--- config.mk ---
export PLATFORM = ihp-sg13g2
export DESIGN_NAME = wb_write_ctrl
export DESIGN_NICKNAME = d
export VERILOG_FILES = /design/src/rtl/wb_write_ctrl.sv
export SDC_FILE = /design/constraint.sdc
export NUM_CORES = 1
export LEC_CHECK = 0
export ABC_AREA = 1
export BUFFER_PORTS_ARGS = -buffer_cell sg13g2_buf_2
export CELL_PAD_IN_SITES_DETAIL_PLACEMENT = 1
export CELL_PAD_IN_SITES_GLOBAL_PLACEMENT = 1
export CORE_MARGIN = 22
export CORE_UTILIZATION = 45
export DETAILED_ROUTE_END_ITERATION = 8
export PLACE_DENSITY = 0.9
export REMOVE_ABC_BUFFERS = 1
export SKIP_CTS_REPAIR_TIMING = 1
export SLEW_MARGIN = 10
export SYNTH_ARGS = -nofsm -noshare
export SYNTH_HDL_FRONTEND = slang
export SYNTH_SLANG_ARGS = --single-unit
--- constraint.sdc ---
create_clock -name clk -period 1.4 [get_ports clk]
set_input_delay 0.14 -clock clk [delete_from_list [all_inputs] [get_ports clk]]
set_output_delay 0.14 -clock clk [all_outputs]
set_load 0.01 [all_outputs]
--- src/rtl/wb_write_ctrl.sv ---
// rtl/wb_write_ctrl.sv - register file writeback arbiter for pipeline and mul/div results (optional WB_FWD_EN bypass)
module wb_write_ctrl #(
    parameter int DEPTH = 2,
    parameter int PTR_W = 1
) (
    input  logic        clk,
    input  logic        rst,
    input  logic        pipe_valid,
    input  logic        pipe_is_load,
    input  logic        pipe_lb,
    input  logic [3:0]  pipe_wa,
    input  logic [15:0] pipe_wd,
    input  logic        md_valid,
    output logic        md_ready,
    input  logic [3:0]  md_wa,
    input  logic [15:0] md_lo,
    input  logic [15:0] md_hi,
    input  logic [3:0]  RR1,
    input  logic [3:0]  RR2,
    output logic        hazard,
`ifdef WB_FWD_EN
    output logic        fwd1_hit,
    output logic        fwd2_hit,
    output logic [15:0] fwd1_data,
    output logic [15:0] fwd2_data,
`endif
    output logic        regWrite,
    output logic        wr_r0,
    output logic [3:0]  WA,
    output logic [15:0] WD1,
    output logic [15:0] WD0
);

    // pending mul/div results, one valid bit per slot
    logic [3:0]       ent_wa [DEPTH];
    logic [15:0]      ent_lo [DEPTH];
    logic [15:0]      ent_hi [DEPTH];
    logic [DEPTH-1:0] vld;
    logic [PTR_W-1:0] wr_ptr;
    logic [PTR_W-1:0] rd_ptr;

    logic             empty;
    logic             full;
    logic             pop;
    logic             push;
    logic [15:0]      pipe_data;
    logic [DEPTH-1:0] ent_hit;

    assign empty = ~|vld;
    assign full  = &vld;

    // the pipeline owns the write port; the FIFO drains only into idle slots
    assign pop      = !pipe_valid && !empty;
    assign md_ready = !full || pop;
    // a result that cannot go straight to the port waits in the FIFO
    assign push     = md_valid && md_ready && (pipe_valid || !empty);

    // byte loads are sign-extended; ALU results and word loads pass through
    assign pipe_data = (pipe_is_load && pipe_lb) ? {{8{pipe_wd[7]}}, pipe_wd[7:0]} : pipe_wd;

    // per-entry hazard match; any pending entry also makes R0 pending
    genvar g;
    generate
        for (g = 0; g < DEPTH; g++) begin : g_hit
            assign ent_hit[g] = vld[g] && (ent_wa[g] == RR1 || ent_wa[g] == RR2 ||
                                           RR1 == 4'd0 || RR2 == 4'd0);
        end
    endgenerate

    assign hazard = |ent_hit;

    // FIFO storage and pointers; pop clears before push sets so full+pop reuses the slot
    always_ff @(posedge clk) begin
        if (rst) begin
            vld    <= '0;
            wr_ptr <= '0;
            rd_ptr <= '0;
        end else begin
            if (pop) begin
                vld[rd_ptr] <= 1'b0;
                rd_ptr      <= rd_ptr + 1'b1;
            end
            if (push) begin
                vld[wr_ptr]    <= 1'b1;
                ent_wa[wr_ptr] <= md_wa;
                ent_lo[wr_ptr] <= md_lo;
                ent_hi[wr_ptr] <= md_hi;
                wr_ptr         <= wr_ptr + 1'b1;
            end
        end
    end

    // registered write port: pipeline first, then FIFO head, then direct mul/div bypass
    always_ff @(posedge clk) begin
        if (rst) begin
            regWrite <= 1'b0;
            wr_r0    <= 1'b0;
            WA       <= 4'd0;
            WD1      <= 16'd0;
            WD0      <= 16'd0;
        end else if (pipe_valid) begin
            regWrite <= 1'b1;
            wr_r0    <= 1'b0;
            WA       <= pipe_wa;
            WD1      <= pipe_data;
            WD0      <= 16'd0;
        end else if (!empty) begin
            regWrite <= 1'b1;
            wr_r0    <= 1'b1;
            WA       <= ent_wa[rd_ptr];
            WD1      <= ent_lo[rd_ptr];
            WD0      <= ent_hi[rd_ptr];
        end else if (md_valid) begin
            regWrite <= 1'b1;
            wr_r0    <= 1'b1;
            WA       <= md_wa;
            WD1      <= md_lo;
            WD0      <= md_hi;
        end else begin
            regWrite <= 1'b0;
        end
    end

`ifdef WB_FWD_EN
    // same-cycle bypass of the write currently on the port
    assign fwd1_hit  = regWrite && (WA == RR1 || (wr_r0 && RR1 == 4'd0));
    assign fwd2_hit  = regWrite && (WA == RR2 || (wr_r0 && RR2 == 4'd0));
    assign fwd1_data = (RR1 == 4'd0 && wr_r0) ? WD0 : WD1;
    assign fwd2_data = (RR2 == 4'd0 && wr_r0) ? WD0 : WD1;
`else
    // decode relies on register file write-before-read timing
`endif

endmodule

# Word level (Yosys, flattened, before mapping)

Memory sizes are Yosys's and may differ from the RTL's. A register that Yosys moved wholly into a read port is not among the register bits.
Index checks and enable logic that the tools add are counted.

Logic and storage cells: 80
Input bits: 70
Memories kept: 3
RAM bits: 72
Output and inout port bits: 40
Register bits after elaboration: 42

Magnitude comparators: 4
Multiplexer cells: 30
Bitwise operators: 3
$add $sub $neg: 2
Eq/ne operators: 4
Reductions and logical operators: 26

Memory list:

| memory | depth | width | rd ports | clocked after memory_dff | wr ports | RTL line | RTL |
|---|---|---|---|---|---|---|---|
| ent_hi | 2     | 16    | 1        | 1                        | 1        | 37       | `logic [15:0] ent_hi [DEPTH];` |
| ent_lo | 2     | 16    | 1        | 1                        | 1        | 36       | `logic [15:0] ent_lo [DEPTH];` |
| ent_wa | 2     | 4     | 3        | 1                        | 1        | 35       | `logic [3:0] ent_wa [DEPTH];` |

Operators by type and width:

| operator                                                                     | count |
|---|---|
| 16-bit 2-to-1 mux                                                            | 6 |
| 4-bit equality test                                                          | 4 |
| 1-bit 2-to-1 mux                                                             | 16 |
| 4-bit 2-to-1 mux                                                             | 3 |
| 1-bit logical AND                                                            | 8 |
| 4-bit zero test                                                              | 2 |
| 1-bit logical OR                                                             | 8 |
| 2-bit 2-to-1 mux                                                             | 3 |
| 2-bit OR reduction                                                           | 3 |
| 1-bit by 2-bit less-than comparator with 1-bit output, second input constant | 2 |
| 3-bit nonzero test                                                           | 1 |
| 1-bit adder, second input constant                                           | 2 |
| 2-bit AND                                                                    | 1 |
| 1-bit demux with 1-bit select                                                | 2 |
| 1-bit >= comparator, second input constant                                   | 2 |
| 1-bit zero test                                                              | 2 |
| 2-bit NOT                                                                    | 1 |
| 2-bit bitwise OR                                                             | 1 |
| 2-bit AND reduction                                                          | 1 |
| 2-bit nonzero test                                                           | 1 |

# Logic depth before layout (Yosys ltp)

Gate-level depths: netlist (run 1).

Word-level depth: 10
Gate-level depth with buffers: 11
Mapped depth without buffers: 8

# Least setup slack after synthesis (run 1)

No wires, ideal clock.

Path type: register to register
Start point: register vld[0]
End point: memory ent_wa[1][0]
Period minus slack after synthesis: 1022 ps
Library setup time: 119 ps
Buffers on the path: 3
Required time: 1281 ps
Cell stages (with the launch flop): 11
Path slack: 378 ps
Arrival: 903 ps
Cells stage by stage: dfrbpq_1 nor2_2 buf_8 nand2_2 nand3_1 nor2b_2 nand2_2 buf_8 buf_16 nand2_2 nand2_1

Word-level cells in the longest chain between the ends: 8
Elaborated cells on any way between the ends: 11
Classes of those cells: 3 x mux; 8 x reduce/logical

Ends and longest elaborated chain:

| item                                                      | RTL line | RTL |
|---|---|---|
| from (decl)                                               | 38       | `logic [DEPTH-1:0] vld;` |
| from (signal assigned)                                    | 75       | `vld <= '0;` |
| from (signal, indexed assignment)                         | 80       | `vld[rd_ptr] <= 1'b0;` |
| from (signal, indexed assignment)                         | 84       | `vld[wr_ptr] <= 1'b1;` |
| 2-bit AND reduction or 2-bit OR reduction (tied branches) | 50, 49   |  |
| 1-bit zero test or 1-bit logical AND (tied branches)      | 54, 53   |  |
| 1-bit logical OR                                          | 54       | `assign md_ready = !full \|\| pop;` |
| 1-bit logical AND                                         | 56       | `assign push = md_valid && md_ready && (pipe_valid \|\| !empty);` |
| 1-bit logical AND *                                       | 56       |  |
| 1-bit 2-to-1 mux *                                        | 83       | `if (push) begin` |
| 1-bit 2-to-1 mux *                                        | 74       | `if (rst) begin` |
| 1-bit 2-to-1 mux (not written as such) *                  | 85       | `ent_wa[wr_ptr] <= md_wa;` |
| to (decl)                                                 | 35       |  |

Mark *: on every way between the ends. The rest lies on a longest branch, timed or not.

# Worst setup path in the final report (run 1)

Start point: register vld[0]
End point: memory ent_wa[0][1]

The elaborated chain is that of the path after synthesis.

==> impl_metrics.yaml, run 1 <==
hold_path:
  min-delay-path-class: "input port to flop"
  hold_start: "pipe_wa[0]"
floorplan:
  core_mm2: 0.02418
  floorplan.die.width_um: 200.5
  core.rowCount: 41
  dieArea_mm2: 0.04020
  tapCellCount: 0
  num_io_pins: 110
  initial_core_util: 0.4558
  die_height_um: 200.5
clock_tree:
  worst_setup_hold_path_clk_slew_ns: 0.02
  worst_skew_pair.late_latency_ns: 0.37
  clock_tree.htree_level_count: 5
  tritoncts: "built"
  cts.root.buffer_cell: "buf_8"
  cts_num_sinks: 115
  ctsLongestPathBuffers: 3
  tritoncts.num_buffers: 49
pwr:
  power.sequential.fraction: 0.478
  p_per_area_mw_per_mm2: 787.6
  p_clk_frac: 0.407
  switching_power_summed_over_all_nets_mw: 2.425
  ir_drop_mv: 11.44
  power.share.switching: 0.2061
  power.internal_mw: 9.344
  combPwrFrac: 0.115
  power.static_leakage_nw: 566.7
drt:
  wl_um: 28690
  wl_metal3_um: 11710
  wl_metal2_um: 16100
  drt-initial-drc-count: 274
  detailroute.via_count: 5773
  final_antenna_net_count: 0
  drt_pass1_iterations: 5
  average_vias_per_placed_instance: 5.462
  route.metal4.wl_um: 796
  routedWlPerCell_um: 27.14
  drc: 0
placement:
  place.detailed.instances: 953
  gp_congestion: 0.5226
  dpl.hpwl_um: 20460
  pre_cts_ws_ns: 0.04630
  port-buffer-count: 109
worst_setup_path:
  setup_slack_of_the_most_critical_reg_to_reg_path_ns: 0.09
  slowest_stage: "dfrbpq_1"
  regToRegStartpoint: "vld[0]"
  crit_required_ns: 1.65
  worst_path_arrival_time_ns: 1.56
  startpoint_type: "flop"
  list_of_cells_traversed_by_the_critical_path: "nor2_2 -> nand2_2 -> inv_2 -> nor3_2 -> nand3_1 -> buf_1 -> buf_1 -> nand2_1 -> nand2_1"
  crit_path_max_fanout: 7
  cp-end-kind: "flop"
  launching_instance_or_port_of_the_critical_path: "vld[0]"
  critPathMaxStageDelay_ns: 0.23
  crit_type: "flop to flop"
sta:
  report.final.hold_viol_count: 0
  fin_hold_ws_ns: 0.01859
  final.period_utilization: 0.9339
  setup_total_negative_slack_ns: 0
  timing.fmax_ghz: 0.7648
  worst_clock_skew_ns: 0.006694
  worstMarginPinSlew_ns: 0.3412
  relative_slew_slack: 0.8639
  grt_setup_unrepaired: "false"
  maxSlewViolCount: 0
  setup_viol: 0
  final_critical_path_setup_slack_ns: 0.09253
  drv_fanout: 1
  fin_crit_ns: 1.307
cells_and_area:
  final_cell_count_no_fill: 1057
  antennaDiodeCount: 0
  synthToLayoutAreaGrowth_pct: 35.59
  layout-drive-gt1-share: 0.2034
  final_net_count: 1116
global_route:
  largest_net_degree_at_the_start_of_global_routing: 17
  grt_usage: 0.09176
  total_congestion_overflow: 0
  first_global_vias: 5942
  grt_first_pass_wirelength_um: 41580
  grt_antenna_before_repair: 0
synth:
  synth.yosys.seq_area_share: 0.5112
  synth_area_per_inst_um2: 15.72
  synthesized_area_mm2: 0.01102
  netlist_instances: 701
  ys.flop_type: "dfrbpq_1"
  synth-seq-cells: 115
  synth.lib_cells_used.distinct: 28
  ys_warn_count: 1
run_status:
  violations: "max-fanout violations"
  run_status: "complete, but fails checks"
run:
  max_cap_violations: 0
[layout by cell type, fill, tap and decap left out]
cell type      netlist  layout
a21oi_1             40      40
nor2b_1              9       9
xor2_1              16      16
a21o_1               1       1
nor4_1               2       2
dlygate4sd3_1        0      41
nor2b_2              1       1
and3_1               1       1
mux2_1               2       2
inv_16               1       1
nand2_2             33      33
inv_2                4       4
nor2_2               3       3
o21ai_1             46      46
a221oi_1            19      19
nand3_1             40      40
buf_1               13      63
tiehi                1     115
dfrbpq_1           115     115
nor2_1              36      36
nor3_1               5       5
nand2_1            244     244
buf_2               10     120
a22oi_1             12      12
buf_16               4      16
nor3_2               3       3
inv_1               22      35
buf_8               10      34
[metrics by stage]
| stage | power (mW) | area, µm² | util |
|---|---|---|---|
| 2_1_floorplan | 6.341 | 11130 | - |
| 3_3_place_gp | 6.794 | 12680 | 0.5246 |
| 3_5_place_dp | 6.872 | 12680 | 0.5246 |
| 4_1_cts | 11.69 | 14260 | 0.5897 |
| 5_1_grt | 12.19 | 14940 | 0.6181 |
| 6_report | 11.77 | 14940 | 0.6181 |
[Yosys cell counts, types with 5 or more instances]
master | number | area (µm²)
nand2_2 | 33 | 359.3
nand3_1 | 40 | 362.9
nand2_1 | 244 | 1771
buf_4 | 8 | 116.1
buf_8 | 10 | 235.9
a221oi_1 | 19 | 275.8
xor2_1 | 16 | 232.2
o21ai_1 | 46 | 417.3
nor3_1 | 5 | 45.36
inv_1 | 22 | 119.8
buf_2 | 10 | 90.72
dfrbpq_1 | 115 | 5634
nor2_1 | 36 | 261.3
nor2b_1 | 9 | 81.65
buf_1 | 13 | 94.35
a21oi_1 | 40 | 362.9
a22oi_1 | 12 | 130.2
[worst paths after layout]
path | end | cells past startpoint
worst max-delay path | ent_wa[0][1] | 9
worst min-delay path | WA[0] | 3
worst max register to register | ent_wa[0][1] | 9
worst min register to register | ent_lo[1][7] | 2
[critical path: cells and delay by family (launching register included)]
kind | cells | cell delay [ns]
flip-flops | 1 | 0.23
buffers and inverters | 3 | 0.36
AND/OR/NAND/NOR | 6 | 0.59
[state kept, by name, indices dropped and copies added (netlist names), named ones only]
signal and cells:
ent_hi 32, vld 2, regWrite 1, wr_ptr 1, WD1 16, rd_ptr 1, ent_lo 32, WA 4
wr_r0 1, WD0 16, ent_wa 8
[area by class of cell]
type | count | area (µm²)
clock buffers | 49 | 1504
clock inverters | 13 | 70.76
fillers | 1636 | 9233
inverters | 27 | 183.3
multi-input cells | 513 | 4478
flip-flops and latches | 115 | 5634
tie cells | 115 | 834.6
repair buffers | 225 | 2239
[power by group through the flow]
stage,clock [mW],combinational (mW),sequential (mW)
floorplan,0,0.750,5.59
finish,4.79,1.35,5.63
global route,5.00,1.51,5.68
global placement,0,1.17,5.63
detailed placement,0,1.23,5.64
CTS,4.80,1.26,5.62
[metal layers]
metal | up-vias | part of all wire | GRT usage
Metal1 | 2985 | - | -
Metal3 | 123 | 0.41 | 0.1403
Metal4 | 5 | 0.028 | 0.002141
Metal2 | 2660 | 0.56 | 0.2359
Metal5 | - | 0.0027 | 0
[kinds of logic after synthesis]
logic type / after synthesis / synth area share
simple gates: 377 / 0.2731
compound gates: 118 / 0.1088
flops: 115 / 0.5112
buf+inv: 72 / 0.08183
xor+xnor: 16 / 0.02107
mux: 2 / 0.003293
other cells: 1 / 0.0006586
(Power assumes the default switching activity.)
==> run 2, diff against run 1 <==
--- a/config.mk
+++ b/config.mk
@@ -9,7 +9,7 @@
 export BUFFER_PORTS_ARGS = -buffer_cell sg13g2_buf_2
 export CELL_PAD_IN_SITES_DETAIL_PLACEMENT = 1
 export CELL_PAD_IN_SITES_GLOBAL_PLACEMENT = 1
-export CORE_MARGIN = 22
+export CORE_ASPECT_RATIO = 1.25
 export CORE_UTILIZATION = 45
 export DETAILED_ROUTE_END_ITERATION = 8
 export PLACE_DENSITY = 0.9
==> impl_metrics.yaml, run 2 (synthesis gave the netlist of run 1 again) <==
clock_tree:
  cts.root.buffer_cell: "buf_8"
  clock_tree.htree_level_count: 5
  tritoncts: "built"
  cts_num_sinks: 115
  worst_setup_hold_path_clk_slew_ns: 0.03
  ctsLongestPathBuffers: 3
  tritoncts.num_buffers: 49
  worst_skew_pair.late_latency_ns: 0.37
global_route:
  grt_antenna_before_repair: 0
  grt_first_pass_wirelength_um: 43680
  largest_net_degree_at_the_start_of_global_routing: 17
  first_global_vias: 6282
  grt_usage: 0.1042
  total_congestion_overflow: 0
run:
  max_cap_violations: 0
worst_setup_path:
  list_of_cells_traversed_by_the_critical_path: "inv_1 -> nand2_2 -> nor2_1 -> buf_2 -> buf_1 -> a221oi_1 -> nor2_1"
  crit_path_max_fanout: 8
  startpoint_type: "flop"
  worst_path_arrival_time_ns: 1.58
  regToRegStartpoint: "vld[1]"
  crit_required_ns: 1.63
  crit_type: "flop to flop"
  launching_instance_or_port_of_the_critical_path: "vld[1]"
  cp-end-kind: "flop"
  slowest_stage: "buf_1"
  path_delay_family: "buffers and inverters"
  worst-path-buf-inv: 3
  critPathMaxStageDelay_ns: 0.20
  critPathMostFrequentCell: "nor2_1"
drt:
  wl_metal3_um: 11620
  routedWlPerCell_um: 29.18
  route.metal4.wl_um: 1279
  detailroute.via_count: 6110
  wl_metal2_um: 17760
  drt-initial-drc-count: 391
  final_antenna_net_count: 0
  drt_pass1_iterations: 4
  wl_um: 30660
  drc: 0
  average_vias_per_placed_instance: 5.814
pwr:
  ir_drop_mv: 13.46
  power.static_leakage_nw: 540.3
  p_per_area_mw_per_mm2: 793.0
run_status:
  violations: "max-fanout violations"
  run_status: "complete, but fails checks"
cells_and_area:
  postLayoutCoreUtil: 0.6296
  synthToLayoutAreaGrowth_pct: 35.73
  layout_commonest_cell: "nand2_1"
  final_net_count: 1110
  final_area_mm2: 0.01496
  largest_registers: "ent_hi x32, ent_lo x32"
  most_used_cells_in_the_layout_excluding_fill_and_tap_cells: "nand2_1, buf_2, tiehi, dfrbpq_1, buf_1"
  antennaDiodeCount: 0
  layout-drive-gt1-share: 0.2179
  final.fill_count: 1593
hold_path:
  min-delay-path-class: "input port to flop"
  hold_start: "pipe_wd[4]"
placement:
  detailed_place.area_mm2: 0.01267
  port-buffer-count: 109
  dpl.hpwl_um: 19700
  gp_congestion: 0.5167
sta:
  drv_fanout: 1
  worstMarginPinSlew_ns: 0.3352
  maxSlewViolCount: 0
  timing.fmax_ghz: 0.7419
  worst_clock_skew_ns: 0.004105
  fin_hold_ws_ns: 0.007245
  fin_crit_ns: 1.348
  report.final.hold_viol_count: 0
  relative_slew_slack: 0.8663
  final.period_utilization: 0.9628
  setup_viol: 0
floorplan:
  tapCellCount: 0
  core_mm2: 0.02376
  die_height_um: 210.0
  floorplan.die.width_um: 175.0
  dieArea_mm2: 0.03674
  num_io_pins: 110
  initial_core_util: 0.4638
  core.rowCount: 45
## run 2: cell count changes in the layout (fill, tap and decap cells not counted)
cell           previous run  this run
buf_4                     0         2
buf_2                   120       126
buf_1                    63        48
buf_8                    34        36
dfrbpq_1                115       112
nor2_1                   36        35
dfrbpq_2                  0         3
dlygate4sd3_1            41        40
nor2_2                    3         4
## run 2: stage by stage
step	TNS, ns	instances	power, mW	worst slack, ns
after floorplan	-23.12	770	6.341	-0.4310
after global placement	0	945	6.800	0.1272
after detailed placement	0	945	6.873	0.1006
after CTS	0	1007	11.72	0.01525
after global routing	-0.1538	1051	12.25	-0.03411
final	0	1051	11.86	0.05203
## run 2: layout make-up
class	instances	area, µm²	area share
Multi-Input combinational cell	513	4482	0.2996
Timing Repair Buffer	219	2244	0.1500
Tie cell	115	834.6	0.05580
Inverter	27	183.3	0.01225
Sequential cell	115	5639	0.3770
Clock inverter	13	70.76	0.004731
Clock buffer	49	1504	0.1006
## run 2: worst paths after layout
path | cells past startpoint | endpoint | slack, ns
worst max-delay path | 7 | WD0[3] | 0.05
worst min-delay path | 3 | WD1[4] | 0.007
worst max register to register | 7 | WD0[3] | 0.05
worst min register to register | 2 | ent_hi[1][8] | 0.29
## run 2: worst reg2reg max path, delay by kind of cell (launching register included)
kind | cells | stage delay, ns
simple gates | 3 | 0.41
flops | 1 | 0.19
compound gates | 1 | 0.13
buf+inv | 3 | 0.49
## run 2: layer usage
layer,vias to the layer above,GRT usage,share of wire
Metal5,-,0,0
Metal4,0,0.004252,0.042
Metal3,196,0.1444,0.38
Metal2,2944,0.2845,0.58
Metal1,2970,-,-
## run 2: where the power goes
group	internal (mW)	total [mW]	switching (mW)
logic	0.611	1.41	0.795
clock network	3.41	4.81	1.40
registers	5.33	5.64	0.308
total	9.35	11.9	2.51
==> run 3, diff against run 2 <==
--- a/config.mk
+++ b/config.mk
@@ -10,9 +10,11 @@
 export CELL_PAD_IN_SITES_DETAIL_PLACEMENT = 1
 export CELL_PAD_IN_SITES_GLOBAL_PLACEMENT = 1
 export CORE_ASPECT_RATIO = 1.25
-export CORE_UTILIZATION = 45
+export CORE_MARGIN = 25
+export CORE_UTILIZATION = 40
 export DETAILED_ROUTE_END_ITERATION = 8
-export PLACE_DENSITY = 0.9
+export MAX_ROUTING_LAYER = Metal4
+export PLACE_DENSITY = 0.85
 export REMOVE_ABC_BUFFERS = 1
 export SKIP_CTS_REPAIR_TIMING = 1
 export SLEW_MARGIN = 10
==> constraint.sdc (replaced) <==
create_clock -name clk -period 1.1 [get_ports clk]
set_input_delay 0.11 -clock clk [delete_from_list [all_inputs] [get_ports clk]]
set_output_delay 0.11 -clock clk [all_outputs]
set_load 0.01 [all_outputs]
==> impl_metrics.yaml, run 3 (synthesis gave the netlist of run 1 again) <==
global_route:
  total_congestion_overflow: 0
  first_global_vias: 5901
  largest_net_degree_at_the_start_of_global_routing: 17
  grt_first_pass_wirelength_um: 41900
  grt_antenna_before_repair: 0
  grt_usage: 0.1108
worst_setup_path:
  setup_slack_of_the_most_critical_reg_to_reg_path_ns: -0.10
  cp-end-kind: "primary output"
  crit-reg2reg-capture: "ent_lo[1][10]"
  startpoint_type: "flop"
  regToRegStartpoint: "vld[0]"
  worst_path_arrival_time_ns: 1.12
  ff2ff_path_depth: 10
  list_of_cells_traversed_by_the_critical_path: "xor2_1 -> nor2_1 -> nand2_1 -> nand2_2 -> nand2_2 -> nand3_1 -> buf_2"
  crit_type: "flop to primary output"
  critPathMaxStageDelay_ns: 0.21
  crit_path_max_fanout: 4
  slowest_stage: "dfrbpq_2"
  crit_required_ns: 0.99
  critPathMostFrequentCell: "nand2_2"
hold_path:
  min-delay-path-class: "input port to flop"
  min_delay_path_depth: 5
  hold_start: "pipe_wd[7]"
  hold_end: "WD1[7]"
sta:
  timing.fmax_ghz: 0.8142
  setup_total_negative_slack_ns: -4.080
  worstMarginPinSlew_ns: 0.2901
  worst_clock_skew_ns: 0.01258
  maxSlewViolCount: 0
  fin_hold_ws_ns: 0.04907
  drv_fanout: 1
  fin_crit_ns: 1.228
  report.final.hold_viol_count: 0
  final.period_utilization: 1.117
  final_critical_path_setup_slack_ns: -0.1282
  relative_slew_slack: 0.8843
  setup_viol: 77
  grt_setup_unrepaired: "true"
pwr:
  power.static_leakage_nw: 687.7
  p_per_area_mw_per_mm2: 959.1
  switching_power_summed_over_all_nets_mw: 3.289
  p_clk_frac: 0.399
  combPwrFrac: 0.133
  totalPowerFinal_mw: 15.40
  ir_drop_mv: 19.67
  power.sequential.fraction: 0.468
  power.internal_mw: 12.11
  power.share.switching: 0.2136
clock_tree:
  clock_tree.htree_level_count: 5
  cts.root.buffer_cell: "buf_8"
  worst_skew_pair.late_latency_ns: 0.38
  tritoncts.num_buffers: 49
  tritoncts: "built"
  ctsLongestPathBuffers: 3
  worst_setup_hold_path_clk_slew_ns: 0.02
  cts_num_sinks: 115
floorplan:
  core.rowCount: 48
  tapCellCount: 0
  core_mm2: 0.02682
  initial_core_util: 0.4108
  die_height_um: 235.6
  dieArea_mm2: 0.04675
  num_io_pins: 110
  floorplan.die.width_um: 198.5
cells_and_area:
  largest_registers: "ent_hi x32, ent_lo x32"
  final.fill_count: 1777
  final_cell_count_no_fill: 1096
  most_used_cells_in_the_layout_excluding_fill_and_tap_cells: "nand2_1, buf_2, tiehi, dfrbpq_1, buf_8"
  final_net_count: 1155
  layout-drive-gt1-share: 0.2728
  synthToLayoutAreaGrowth_pct: 45.67
  antennaDiodeCount: 0
  layout_commonest_cell: "nand2_1"
  final_area_mm2: 0.01605
  postLayoutCoreUtil: 0.5985
placement:
  port-buffer-count: 109
  place.detailed.instances: 967
  gp_congestion: 0.6577
  dpl.hpwl_um: 21190
  pre_cts_ws_ns: -0.04312
  detailed_place.area_mm2: 0.01311
run_status:
  violations: "max-fanout violations, negative setup slack"
  run_status: "complete, but fails checks"
drt:
  route.metal4.wl_um: 1656
  wl_metal2_um: 18960
  average_vias_per_placed_instance: 5.627
  routedWlPerCell_um: 29.88
  wl_metal3_um: 12130
  final_antenna_net_count: 0
  wl_um: 32750
  drt-initial-drc-count: 373
  drt_pass1_iterations: 4
  drc: 0
  detailroute.via_count: 6167
run:
  max_cap_violations: 0
## run 3: critical path: cells and delay by family, from the launching register on
| kind | cells | cell delay (ns) |
|---|---|---|
| buffers and inverters | 1 | 0.10 |
| and+or+nand+nor | 5 | 0.28 |
| DFF | 1 | 0.21 |
| xor gates and xnor gates | 1 | 0.16 |
## run 3: power groups by stage
stage / Sequential (mW) / Clock (mW) / Combinational [mW]
after floorplan: 7.12 / 0 / 0.954
after global placement: 7.17 / 0 / 1.59
after detailed placement: 7.19 / 0 / 1.66
after CTS: 7.17 / 6.12 / 1.71
after global routing: 7.27 / 6.44 / 2.25
final: 7.21 / 6.15 / 2.04
## run 3: routing by layer
| layer | share of wire | vias up | global-route usage |
|---|---|---|---|
| Metal1 | - | 3058 | - |
| Metal2 | 0.58 | 2901 | 0.2161 |
| Metal3 | 0.37 | 208 | 0.1136 |
| Metal4 | 0.051 | 0 | 0.001712 |
| Metal5 | 0 | - | - |
## run 3: worst max path at each step
stage | cells past startpoint | from | endpoint
finish | 7 | ent_wa[1][3] | hazard
global route | 7 | ent_wa[0][1] | hazard
CTS | 7 | ent_wa[1][3] | hazard
detailed placement | 9 | pipe_valid | ent_wa[0][0]
global placement | 9 | pipe_valid | ent_lo[0][2]
floorplan | 7 | vld[0] | ent_hi[1][10]
## run 3: cell type report
cell class	instances	area, µm²	area share
Clock buffer	49	1504	0.09369
Clock inverter	13	70.76	0.004408
Inverter	27	190.5	0.01187
Multi-Input combinational cell	513	4551	0.2835
Sequential cell	115	5652	0.3521
Tie cell	115	834.6	0.05199
Timing Repair Buffer	264	3251	0.2025
